$ cat src/rtl/fb_arb_pkg.sv
// Shared types and constants for the frame-buffer port arbiter.
// Used by fb_arb_rr_pick and fb_port_arbiter.
package fb_arb_pkg;

   localparam int NUM_REQ       = 3;
   localparam int IMG_WIDTH     = 1280;
   localparam int IMG_HEIGHT    = 720;
   localparam int FB_ADDR_WIDTH = 20;
   localparam int FB_DATA_WIDTH = 24;
   localparam int FB_BURST_MAX  = 8;
   localparam int STAT_WIDTH    = 16;

   typedef enum logic [1:0] {
      REQ_RX_WR = 2'd0,
      REQ_SOBEL = 2'd1,
      REQ_DBG   = 2'd2
   } req_id_t;

   typedef struct packed {
      logic                     we;
      logic [FB_ADDR_WIDTH-1:0] addr;
      logic [FB_DATA_WIDTH-1:0] wdata;
   } fb_req_t;

   // (base + ofs) mod NUM_REQ, for base and ofs already below NUM_REQ.
   function automatic logic [1:0] rr_idx(input logic [1:0] base, input logic [1:0] ofs);
      logic [2:0] sum;
      sum = {1'b0, base} + {1'b0, ofs};
      if (sum >= 3'(NUM_REQ)) sum = sum - 3'(NUM_REQ);
      return sum[1:0];
   endfunction

   function automatic logic [STAT_WIDTH-1:0] sat_inc(input logic [STAT_WIDTH-1:0] v);
      return (v == '1) ? v : v + 1'b1;
   endfunction

endpackage

$ cat src/rtl/fb_arb_rr_pick.sv
// Combinational rotate-priority picker: first valid requester found when
// scanning upward (with wrap) from the start index.
module fb_arb_rr_pick
   import fb_arb_pkg::*;
(
   input  logic [NUM_REQ-1:0] valid,
   input  logic [1:0]         start,
   output logic [NUM_REQ-1:0] grant,
   output logic [1:0]         winner,
   output logic               any
);

   logic [1:0] idx;

   // NOTE: every output of a combinational block gets a default first so no latch is inferred.
   always_comb begin
      grant  = '0;
      winner = '0;
      any    = 1'b0;
      idx    = '0;
      for (int k = 0; k < NUM_REQ; k++) begin
         idx = rr_idx(start, 2'(k));
         if (!any && valid[idx]) begin
            any         = 1'b1;
            winner      = idx;
            grant[idx]  = 1'b1;
         end
      end
   end

endmodule

$ cat src/rtl/fb_port_arbiter.sv
// Round-robin, burst-bounded arbiter sharing the single-port frame buffer
// between three requesters. Optional statistics: define FB_ARB_STATS_EN.
module fb_port_arbiter
   import fb_arb_pkg::*;
#(
   parameter int ADDR_WIDTH = FB_ADDR_WIDTH,
   parameter int DATA_WIDTH = FB_DATA_WIDTH,
   parameter int BURST_MAX  = FB_BURST_MAX
)(
   input  logic                          clk,
   input  logic                          reset,
   input  logic [NUM_REQ-1:0]            req_valid,
   input  logic [NUM_REQ-1:0]            req_we,
   input  logic [NUM_REQ*ADDR_WIDTH-1:0] req_addr,
   input  logic [NUM_REQ*DATA_WIDTH-1:0] req_wdata,
   output logic [NUM_REQ-1:0]            req_ready,
   output logic [NUM_REQ-1:0]            rsp_valid,
   output logic [DATA_WIDTH-1:0]         rsp_data,
   output logic                          mem_en,
   output logic                          mem_we,
   output logic [ADDR_WIDTH-1:0]         mem_addr,
   output logic [DATA_WIDTH-1:0]         mem_wdata,
   input  logic [DATA_WIDTH-1:0]         mem_rdata
`ifdef FB_ARB_STATS_EN
   ,
   input  logic                          stat_clr,
   output logic [NUM_REQ*STAT_WIDTH-1:0] stat_grants,
   output logic [NUM_REQ*STAT_WIDTH-1:0] stat_max_wait
`endif
);

   localparam int CNT_W = $clog2(BURST_MAX + 1);

   req_id_t                owner_q, owner_d;
   logic [CNT_W-1:0]       burst_cnt_q, burst_cnt_d;
   logic                   mem_en_q, mem_en_d;
   logic                   mem_we_q, mem_we_d;
   logic [ADDR_WIDTH-1:0]  mem_addr_q, mem_addr_d;
   logic [DATA_WIDTH-1:0]  mem_wdata_q, mem_wdata_d;
   logic                   rd_v1_q, rd_v1_d, rd_v2_q, rd_v2_d;
   logic [1:0]             tag1_q, tag1_d, tag2_q, tag2_d;

   logic [NUM_REQ-1:0]     pick_grant, grant;
   logic [1:0]             pick_winner, winner;
   logic                   pick_any, owner_ok;
   logic                   sel_we;
   logic [ADDR_WIDTH-1:0]  sel_addr;
   logic [DATA_WIDTH-1:0]  sel_wdata;

   fb_arb_rr_pick u_pick (
      .valid  (req_valid),
      .start  (rr_idx(owner_q, 2'd1)),
      .grant  (pick_grant),
      .winner (pick_winner),
      .any    (pick_any)
   );

   // The owner keeps the port until its burst is used up; the picker's scan
   // ends on the owner, so a lone owner is still granted past BURST_MAX.
   assign owner_ok = req_valid[owner_q] && (burst_cnt_q < CNT_W'(BURST_MAX));

   always_comb begin
      grant  = pick_grant;
      winner = pick_winner;
      if (owner_ok) begin
         grant          = '0;
         grant[owner_q] = 1'b1;
         winner         = owner_q;
      end
   end

   // No handshake may complete while reset is flushing the pipeline.
   assign req_ready = reset ? '0 : grant;

   always_comb begin
      sel_we    = 1'b0;
      sel_addr  = '0;
      sel_wdata = '0;
      for (int r = 0; r < NUM_REQ; r++) begin
         if (grant[r]) begin
            sel_we    = req_we[r];
            sel_addr  = req_addr[r*ADDR_WIDTH +: ADDR_WIDTH];
            sel_wdata = req_wdata[r*DATA_WIDTH +: DATA_WIDTH];
         end
      end
   end

   always_comb begin
      owner_d     = owner_q;
      burst_cnt_d = burst_cnt_q;
      if (!pick_any) begin
         burst_cnt_d = '0;
      end else if (winner != owner_q) begin
         owner_d     = req_id_t'(winner);
         burst_cnt_d = CNT_W'(1);
      end else if (burst_cnt_q < CNT_W'(BURST_MAX)) begin
         burst_cnt_d = burst_cnt_q + CNT_W'(1);
      end

      mem_en_d    = pick_any;
      mem_we_d    = pick_any & sel_we;
      mem_addr_d  = pick_any ? sel_addr  : mem_addr_q;
      mem_wdata_d = pick_any ? sel_wdata : mem_wdata_q;
      rd_v1_d     = pick_any & ~sel_we;
      tag1_d      = winner;
      rd_v2_d     = rd_v1_q;
      tag2_d      = tag1_q;
   end

   // NOTE: state flops use non-blocking assignments so every flop samples pre-edge values.
   always_ff @(posedge clk) begin
      if (reset) begin
         owner_q     <= REQ_RX_WR;
         burst_cnt_q <= '0;
         mem_en_q    <= 1'b0;
         mem_we_q    <= 1'b0;
         mem_addr_q  <= '0;
         mem_wdata_q <= '0;
         rd_v1_q     <= 1'b0;
         rd_v2_q     <= 1'b0;
         tag1_q      <= '0;
         tag2_q      <= '0;
      end else begin
         owner_q     <= owner_d;
         burst_cnt_q <= burst_cnt_d;
         mem_en_q    <= mem_en_d;
         mem_we_q    <= mem_we_d;
         mem_addr_q  <= mem_addr_d;
         mem_wdata_q <= mem_wdata_d;
         rd_v1_q     <= rd_v1_d;
         rd_v2_q     <= rd_v2_d;
         tag1_q      <= tag1_d;
         tag2_q      <= tag2_d;
      end
   end

   assign mem_en    = mem_en_q;
   assign mem_we    = mem_we_q;
   assign mem_addr  = mem_addr_q;
   assign mem_wdata = mem_wdata_q;

   // Memory read data lands one cycle after mem_en, so it is forwarded, not re-registered.
   assign rsp_valid = rd_v2_q ? (NUM_REQ'(1) << tag2_q) : '0;
   assign rsp_data  = rd_v2_q ? mem_rdata : '0;

`ifdef FB_ARB_STATS_EN
   logic [STAT_WIDTH-1:0] grants_q [NUM_REQ];
   logic [STAT_WIDTH-1:0] grants_d [NUM_REQ];
   logic [STAT_WIDTH-1:0] wait_q   [NUM_REQ];
   logic [STAT_WIDTH-1:0] wait_d   [NUM_REQ];
   logic [STAT_WIDTH-1:0] max_q    [NUM_REQ];
   logic [STAT_WIDTH-1:0] max_d    [NUM_REQ];

   always_comb begin
      for (int r = 0; r < NUM_REQ; r++) begin
         grants_d[r] = grants_q[r];
         wait_d[r]   = '0;
         max_d[r]    = max_q[r];
         if (stat_clr) begin
            grants_d[r] = '0;
            max_d[r]    = '0;
         end else begin
            if (req_ready[r]) grants_d[r] = sat_inc(grants_q[r]);
            if (req_valid[r] && !req_ready[r]) begin
               wait_d[r] = sat_inc(wait_q[r]);
               if (wait_d[r] > max_q[r]) max_d[r] = wait_d[r];
            end
         end
      end
   end

   always_ff @(posedge clk) begin
      if (reset) begin
         for (int r = 0; r < NUM_REQ; r++) begin
            grants_q[r] <= '0;
            wait_q[r]   <= '0;
            max_q[r]    <= '0;
         end
      end else begin
         for (int r = 0; r < NUM_REQ; r++) begin
            grants_q[r] <= grants_d[r];
            wait_q[r]   <= wait_d[r];
            max_q[r]    <= max_d[r];
         end
      end
   end

   for (genvar g = 0; g < NUM_REQ; g++) begin : g_stat_pack
      assign stat_grants[g*STAT_WIDTH +: STAT_WIDTH]   = grants_q[g];
      assign stat_max_wait[g*STAT_WIDTH +: STAT_WIDTH] = max_q[g];
   end
`endif

endmodule

$ cat config.mk
export PLATFORM = asap7
export DESIGN_NAME = fb_port_arbiter
export DESIGN_NICKNAME = d
export VERILOG_FILES = /design/src/rtl/fb_arb_pkg.sv /design/src/rtl/fb_arb_rr_pick.sv /design/src/rtl/fb_port_arbiter.sv
export SDC_FILE = /design/constraint.sdc
export NUM_CORES = 1
export LEC_CHECK = 0
export BUFFER_PORTS_ARGS = -buffer_cell BUFx2_ASAP7_75t_R
export CAP_MARGIN = 20
export CELL_PAD_IN_SITES_DETAIL_PLACEMENT = 2
export CELL_PAD_IN_SITES_GLOBAL_PLACEMENT = 2
export CORE_ASPECT_RATIO = 1.5
export CORE_MARGIN = 2
export CORE_UTILIZATION = 26
export CORNER = BC
export DETAILED_ROUTE_END_ITERATION = 7
export MAX_ROUTING_LAYER = M5
export PLACE_DENSITY_LB_ADDON = 0.1
export SETUP_SLACK_MARGIN = 15.0
export SLEW_MARGIN = 0
export SYNTH_ARGS = -nofsm -noshare
export SYNTH_HDL_FRONTEND = slang
export SYNTH_SLANG_ARGS = --single-unit
export TNS_END_PERCENT = 50
$ cat constraint.sdc
# times in ps, capacitances in fF
create_clock -name clk -period 210 [get_ports clk]
set_input_delay 42 -clock clk [delete_from_list [all_inputs] [get_ports clk]]
set_output_delay 42 -clock clk [all_outputs]
set_load 1 [all_outputs]
==> run metrics, run 1 <==
via/cell ratio 6.63; Hold/Removal Path Class primary input to flop; GPL Wtd Cong 0.633; failing checks setup timing; clock root buffer BUFx4; Most used DFF post-synth DFFHQNx1; Max Clk Rate 4190 MHz; die outline height 21.7 um; setup violators final 11; total inserted antenna cells 0; Setup CP Type flop to output port; Fillers around 1400; critical path arrival slightly below 200 ps; HPWL Detailed around 1.9 mm; Avg Cell Area, Syn 0.117 sq um; largest net degree at the start of global routing 29; count leader, synth DFFHQNx1; M3 WL about 1.2 mm; WP buf/inv 3; area taken by multi-input logic gates between 30 and 40 sq um; RSZ-0062 raised after global routing yes; number of synthesized register bits 58; fin worst setup slack -28.9 ps; M2 Wirelength 781 um; HP Start reset; Placed Instance Area roughly 75 sq um; fin cells 845; Initial DRT Pass Iterations 3; ANT nets after route 0; Reg2Reg Setup Slack -5 ps; Starting DRT DRC Count about 110; hold endpoint tag2_q[1]; hold-critical path depth 2; register area between 15 and 20 sq um; nets@finish 874; worst r2r dst mem_wdata[23]; Area Overhead vs Synth 48.7%; Setup crit start owner_q[0]; Overflow after GRT 0; final hold vios 0; Routed Wire Length about 2.5 mm; cell family with most CP delay flip-flops; detailed-route DRC error count 0; ys async rst share 0%; Via Count approximately 5600; Placed Instances 814; Reg2Reg Depth 9; Layout Utilization 39.4%; worst-margin pin slew around 73 ps; Power Total between 1 and 1.5 mW; share of layout cells above drive strength 1 a little under three fifths; max-cap viol count 0; register area share after synthesis between 30% and 40%; post-route cell area 81.0 sq um; simple-gate share of the synthesized area 26.1%; Period minus WS final 239 ps; Synth cell types 31; Yosys top cell area share 31.1%; Worst Skew around 3 ps; Setup WS pre-CTS 2.86 ps; Min Hold Slack ~10 ps; Relative slew margins approximately 77%; post-route setup TNS -80.0 ps; Skew-Pair Late Insertion Delay approximately 46 ps; YS warnings 1; top post-synthesis cells by count DFFHQNx1 (58), INVx1 (55), OA211x2 (45); crit-path max FO 6; vias in the first global route 5703; crit path launch type flop; Lkg Pwr roughly 56 nW; CP peak stage delay between 50 and 60 ps; Cell Pwr Density 15200 nW/um^2; Ports 240; WL M4 slightly below 300 um; final period utilization 114%; CTS Hold Buffers Added 0; Rows between 60 and 70; post-synthesis compound-gate area fraction 29.7%; H-tree Lvls 3; kind of end point of the critical path output port; CP dominant cell by count BUFx3; die width between 15 and 20 um; Crit-path slowest cell DFFHQNx2; Starting Density a little over a quarter; Max IR drop VDD between 3 and 4 mV; DR WL/cell about 3 um; post-synthesis adder-cell area fraction 0%; total track usage 10.9%; r2r startpoint owner_q[0]; clock slew at reported path FFs 16 ps; syn nets between 600 and 700; XOR/XNOR Fraction of Synth Area 0.589%; number of clock sinks a little under 60; Netlist Area Pre-Place approximately 54 sq um; Core Box Area approximately 200 sq um; synth top area cells DFFHQNx1 (31%), OA211x2 (9.6%), AO32x1 (7.3%); first-pass GRT wire length 3.50 mm; TritonCTS buffer count 9; die area 343 sq um; Bufs on Longest Clock Path 2; final max-slew violation count 0; CTS tree built; WP data required 168 ps; critical path cell sequence BUFx3 -> OA31x2 -> OAI22x1 -> BUFx6f -> AND3x1 -> BUFx3; Gate Count Post-Synth approximately 460; largest family of logic cells by synthesized area compound AO/OA/AOI/OAI gates; status finished with violations; # port buffers 239; largest area contributor in the netlist DFFHQNx1
-- worst max-delay path by stage --
stage | slack [ps] | end | cells after the start
after CTS | -33 | req_ready[0] | 6
final | -29 | req_ready[0] | 6
after global placement | 4 | mem_wdata[23] | 7
after detailed placement | 3 | mem_addr[17] | 7
after floorplan | 17 | req_ready[0] | 5
after global routing | -35 | req_ready[0] | 6
-- area by class of cell --
cell class                      instances  area share [%]
Clock buffer                           16            2.41
Inverter                               57            3.17
Multi-Input combinational cell        299            38.8
Sequential cell                        58            20.9
Tap cell                              130            4.68
Timing Repair Buffer                  285            30.0
-- sequential cells by signal, summed over array words and instances, names as in the netlist --
signal	count
tag1_q	2
rd_v1_q	1
mem_wdata	24
mem_addr	20
mem_we	1
burst_cnt_q	4
owner_q	2
tag2_q	2
rd_v2_q	1
mem_en	1
-- power by group --
| part | switching (mW) | internal (mW) |
|---|---|---|
| combinational | 0.149 | 0.219 |
| sequential | 0.0250 | 0.458 |
| clock | 0.157 | 0.227 |
-- kinds of logic (layout without fill, tap and decap cells) --
family | Yosys count | in the layout
AO/OA/AOI/OAI | 142 | 142
AND/OR/NAND/NOR | 155 | 155
flip-flops | 58 | 58
buffers and inverters | 107 | 358
XOR/XNOR | 2 | 2
-- worst register-to-register path, stage delays in order, from the launching register on --
cell      delay [ps]
DFFHQNx2          53
BUFx3             20
OA31x2            17
OAI22x1           14
BUFx6f            15
BUFx3             13
BUFx12f           14
BUFx12f           17
AO221x1           23
OA211x2           19
-- cell usage in the layout, fill, tap and decap left out, types with 28 or more instances in the layout --
cell type	instances
AO32x1	34
AND2x2	28
AO21x1	37
NAND2x1	44
BUFx2	227
INVx1	54
AND3x1	41
BUFx3	32
OA211x2	45
DFFHQNx1	56
-- timing repair --
item                       CTS  global route
setup buffers                6             4
pin swaps                   46            35
cloned                       5             0
gates resized for setup     26            41
setup endpoints to repair   72            64
-- metal layers --
| layer | global-route usage, % | vias up | part of all wire [%] |
|---|---|---|---|
| M1 | - | 2144 | - |
| M2 | 14.1 | 2946 | 32 |
| M3 | 17.7 | 372 | 49 |
| M4 | 5.11 | 139 | 12 |
| M5 | 4.03 | 0 | 7.6 |
| M6 | - | 0 | 0 |
| M7 | - | - | 0 |
(Power assumes the default switching activity.)
==> run 2, diff against run 1 <==
CORE_UTILIZATION = 29   (was 26)
SYNTH_HIERARCHICAL = 1   (was not set)
SYNTH_MINIMUM_KEEP_SIZE = 0   (was not set)
==> run metrics, run 2 <==
status finished with violations; failing checks setup timing; Crit-path slowest cell DFFHQNx1; number of clock sinks 58; CP peak stage delay about 45 ps; Core Box Area 222 sq um; Ports between 200 and 250; register area share after synthesis 25.6%; sequential share of power just over 30%; Fillers 1444; Initial DRT Pass Iterations 4; hold endpoint rd_v1_q; Layout Utilization approximately 42%; M2 GRT Util 16.4%; largest area contributor in the netlist DFFHQNx1; Lkg Pwr between 50 and 60 nW; # port buffers between 200 and 250; Skew-Pair Late Insertion Delay roughly 47 ps; die width roughly 16 um; die area between 300 and 400 sq um; clock slew at reported path FFs approximately 16 ps; Starting DRT DRC Count 65; kind of end point of the critical path output port; vias in the first global route a little over 6000; syn nets approximately 660; GPL Wtd Cong ~0.59; critical path cell sequence XNOR2x2 -> INVx2 -> AO22x1 -> OA21x2 -> OA211x2 -> BUFx6f -> OR2x2 -> AND2x2 -> BUFx3; worst-margin pin slew between 100 and 150 ps; Cell Pwr Density about 20000 nW/um^2; P_sw 626 uW; worst r2r dst mem_wdata[23]; Gate Count Post-Synth ~500; Period minus WS final between 200 and 300 ps; Most used DFF post-synth DFFHQNx1; Reg2Reg Setup Slack -55 ps; crit path launch type flop; ANT nets after route 0; r2r startpoint owner_q[1]; Avg Cell Area, Syn around 0.13 sq um; DR WL/cell between 2 and 3 um; Setup CP Type flop to output port; H-tree Lvls 3; RSZ-0062 raised after global routing yes; final period utilization 139%; max-cap viol count 0; Netlist Area Pre-Place between 60 and 70 sq um; total track usage a little under an eighth; Relative slew margins around three fifths; number of synthesized register bits a little under 60; WP data required around 170 ps; area taken by multi-input logic gates approximately 39 sq um; Hold/Removal Path Class primary input to flop; ys async rst share 0%; Pint 1.28 mW; Starting Density 29.8%; critical path arrival around 250 ps; Routed Wire Length between 2 and 3 mm; hold-critical path depth 3; CTS Hold Buffers Added 0; Reg2Reg Depth 12; clock share of power 20.5%; via/cell ratio 6.48; Bufs on Longest Clock Path 2; most common cell after layout, fill and taps aside BUFx2; M3 usage 17.2%; Max Clk Rate 3430 MHz; first-pass GRT wire length 3.83 mm; Synth cell types 31; sw frac between 30% and 40%; die outline height around 22 um; top post-synthesis cells by count INVx1 (100), OA21x2 (100), DFFHQNx1 (58); clock root buffer BUFx4; setup violators final between 50 and 60; Area Overhead vs Synth 42.4%; max reg flops 24; largest net degree at the start of global routing 45; most frequent cells in the layout BUFx2 (223), OA21x2 (100), INVx1 (99), DFFHQNx1 (58); HP Start req_we[0]; final hold vios 0; Comb pwr share between 40% and 50%; nets@finish around 930; detailed-route DRC error count 0; fin worst setup slack -81.9 ps; Rows between 60 and 70; TritonCTS buffer count 9; register area 16.9 sq um; final max-slew violation count 0; M4 Resource Use GR roughly 3.4%; share of layout cells above drive strength 1 just under 70%; Overflow after GRT 0; Yosys top cell area share 25.6%; YS warnings 33; GRT busiest layer M3; total inserted antenna cells 0; synth top area cells DFFHQNx1 (26%), OA21x2 (15%), OA31x2 (15%); Via Count between 5000 and 6000; crit-path max FO 3; Worst Skew about 3.3 ps; Max IR drop VDD roughly 4.5 mV; HPWL Detailed a little over 2 mm; Setup WS pre-CTS -42.4 ps; CTS tree built
run 2: changes by cell type in the layout (fill, tap and decap cells not counted), sizes merged, moves of 9 or more:
cell	change
OA31	+42
BUF	+25
AND2	-9
AO32	-34
AOI221	+45
NAND2	-39
AO221	-11
OA211	-40
INV	+48
AO21	-33
AND4	-14
AND3	-33
OA21	+94
run 2: power by group through the flow:
stage | clock (mW) | sequential [mW] | combinational [mW]
4_1_cts | 0.397 | 0.583 | 0.940
5_1_grt | 0.409 | 0.587 | 0.982
6_report | 0.391 | 0.583 | 0.936
3_3_place_gp | 0 | 0.596 | 0.822
3_5_place_dp | 0 | 0.596 | 0.833
2_1_floorplan | 0 | 0.589 | 0.621
run 2: worst max-delay path, delay by kind of cell (launching register included):
family | cells | cell delay (ps)
buf+inv | 3 | 33
flops | 1 | 45
compound gates | 3 | 65
xor+xnor | 1 | 27
simple gates | 2 | 31
run 2: per-stage QoR:
step | setup TNS [ps] | hold WS, ps | power (mW) | cells | cell area (sq um)
finish | -2864 | 14.5 | 1.91 | 903 | 94.2
detailed placement | -1974 | 33.4 | 1.43 | 861 | 86.4
floorplan | -1972 | 32.6 | 1.21 | 492 | 66.5
CTS | -2689 | 12.4 | 1.92 | 900 | 93.8
global route | -3344 | 11.6 | 1.98 | 903 | 94.2
global placement | -1790 | 33.2 | 1.42 | 861 | 86.4
run 2: logic make-up (layout without fill, tap and decap cells):
kind of cell | after synthesis | in the layout | share of synthesized area (%)
buffers and inverters | 154 | 431 | 16.4
XOR/XNOR | 5 | 5 | 1.21
flip-flops | 58 | 58 | 25.6
AND/OR/NAND/NOR | 62 | 62 | 8.40
AO/OA/AOI/OAI | 213 | 213 | 48.4
run 2: worst max path at each step:
stage                from       endpoint  slack (ps)  cells past startpoint
2_1_floorplan  owner_q[0]  mem_wdata[10]         -41                     12
3_3_place_gp   owner_q[1]  mem_wdata[20]         -38                     10
3_5_place_dp   owner_q[1]  mem_wdata[19]         -42                     10
4_1_cts        owner_q[1]   req_ready[2]         -85                      9
5_1_grt        owner_q[1]   req_ready[2]         -91                      9
6_report       owner_q[1]   req_ready[2]         -82                      9
run 2: repair_timing:
item | 4_1_cts | 5_1_grt
endpoints found under the setup margin | 75 | 71
setup buffers | 12 | 3
gates cloned | 11 | 0
resized for setup | 91 | 0
pin swaps | 32 | 21
run 2: area by class of cell:
| type | instances | share of cell area (%) |
|---|---|---|
| multi-input cells | 280 | 41.6 |
| repair buffers | 310 | 29.2 |
| flip-flops and latches | 58 | 18.0 |
| inverters | 105 | 4.99 |
| well taps | 134 | 4.15 |
| clock buffers | 16 | 2.07 |
run 2: routing by layer:
| layer | routed length, um | share of wire [%] | vias to the layer above |
|---|---|---|---|
| M2 | 932 | 35 | 3120 |
| M5 | 281 | 11 | 0 |
| M3 | 1230 | 46 | 334 |
| M6 | 0 | 0 | 0 |
| M7 | 0 | 0 | - |
| M1 | - | - | 2242 |
| M4 | 227 | 8.5 | 158 |
==> run 3, diff against run 2 <==
CORE_UTILIZATION = 30   (was 29)
clock period = 340 ps   (was 210 ps; I/O delays follow)
==> run metrics, run 3 (synthesis results as in run 2) <==
total track usage a little over a tenth; hold-critical path depth 1; # port buffers around 240; Cell Pwr Density 12600 nW/um^2; H-tree Lvls 3; Worst Skew approximately 3.1 ps; CTS Hold Buffers Added 0; M2 Wirelength 847 um; Period minus WS final roughly 320 ps; r2r startpoint owner_q[1]; Ports 240; kind of end point of the critical path output port; fin cells approximately 850; most common cell after layout, fill and taps aside BUFx2; Crit-path slowest cell DFFHQNx2; Via Count ~5500; HP Start rd_v1_q; max-cap viol count 0; Overflow after GRT 0; ANT nets after route 0; WP buf/inv 2; detailed-route DRC error count 0; die area roughly 360 sq um; Core Box Area about 210 sq um; M3 WL about 1.2 mm; CP peak stage delay 50 ps; final max-slew violation count 0; vias in the first global route around 5800; Top Metal Used M5; Rows 66; Area Overhead vs Synth 29.3%; critical path cell sequence XNOR2x2 -> INVx2 -> AO22x1 -> OA21x2 -> OA211x2 -> OR2x2 -> AND2x2 -> BUFx3; CP Depth 8; final hold vios 0; final period utilization a little over nine tenths; Setup CP Type flop to output port; Placed Instance Area 82.6 sq um; Setup WS pre-CTS around 33 ps; crit path launch type flop; critical path arrival approximately 250 ps; HPWL Detailed about 1.9 mm; die width about 16 um; Max IR drop VDD approximately 3 mV; setup violators final 0; nets@finish approximately 880; Hold/Removal Path Class flop to flop; die outline height ~22 um; Initial DRT Pass Iterations 2; total inserted antenna cells 0; fin worst setup slack roughly 17 ps; cell family with most CP delay compound AO/OA/AOI/OAI gates; post-route setup TNS 0 ps; Bufs on Longest Clock Path 2; GPL Wtd Cong between 0.6 and 0.7; WL M4 between 200 and 250 um; Starting DRT DRC Count 27; max reg flops 24; Routed Wire Length ~2.5 mm; worst-margin pin slew between 150 and 200 ps; Placed Instances approximately 830; Relative slew margins between 50% and 60%; Skew-Pair Late Insertion Delay approximately 47 ps; post-route cell area 85.5 sq um; RSZ-0062 raised after global routing yes; Reg2Reg Depth 10; most frequent cells in the layout BUFx2 (239), OA21x2 (100), INVx1 (99), DFFHQNx1 (56); Lkg Pwr 47.5 nW; clock root buffer BUFx4; clock slew at reported path FFs 16 ps; largest net degree at the start of global routing 52; number of clock sinks 58; share of layout cells above drive strength 1 about two thirds; TritonCTS buffer count 9; crit-path max FO 4; via/cell ratio around 6.5; WP data required 272 ps; status finished clean; DR WL/cell 2.89 um; Setup crit start owner_q[1]; Max Clk Rate around 3100 MHz; Starting Density between 30% and 40%; first-pass GRT wire length approximately 3.6 mm; CTS tree built; Power Total 1.08 mW
run 3: cell count changes in the layout (fill, tap and decap cells not counted), moves of 5 or more:
cell,change
BUFx12f,-5
BUFx3,-19
AND2x2,+13
BUFx2,+16
AND2x4,-13
BUFx6f,-38
run 3: worst register-to-register path, stage by stage (launching register included):
cell      delay, ps
DFFHQNx2         50
XNOR2x2          28
INVx2             9
AO22x1           20
OA21x2           21
OA211x2          32
BUFx3            15
OA21x2           34
BUFx6f           31
AOI221x1         18
OA31x2           26
run 3: what timing repair did:
item,in CTS,in global routing
hold endpoints to repair,0,0
pin swaps,0,5
resized for setup,3,1
setup buffers,7,3
endpoints found under the setup margin,2,2
run 3: worst paths after layout:
path,to,slack (ps)
worst max-delay path,req_ready[2],17
worst min-delay path,rd_v2_q,31
worst max register to register,mem_wdata[21],49
worst min register to register,rd_v2_q,31
run 3: through the flow:
stage	utilization (%)	hold WS, ps
after CTS	39.7	32.1
after global routing	39.8	32.7
after floorplan	-	32.6
after detailed placement	38.5	33.4
after global placement	38.5	33.3
final	39.8	31.1
run 3: metal layers:
layer,GRT usage [%],vias to the layer above
M6,-,0
M2,14.9,2914
M7,-,-
M1,-,2149
M3,16.7,307
M4,3.55,147
M5,4.93,0
run 3: power breakdown:
part	switching (mW)	leakage, nW	internal, mW
clock network	0.0982	1.59	0.140
registers	0.0322	9.41	0.330
logic	0.228	36.5	0.252
run 3: cell type report:
class                      instances  area, sq um
inverter                         105         4.68
fill                            1348          129
timing repair buffer             264         19.7
clock buffer                      15         1.92
tap                              132         3.85
sequential                        58         16.9
multi-input combinational        280         38.3
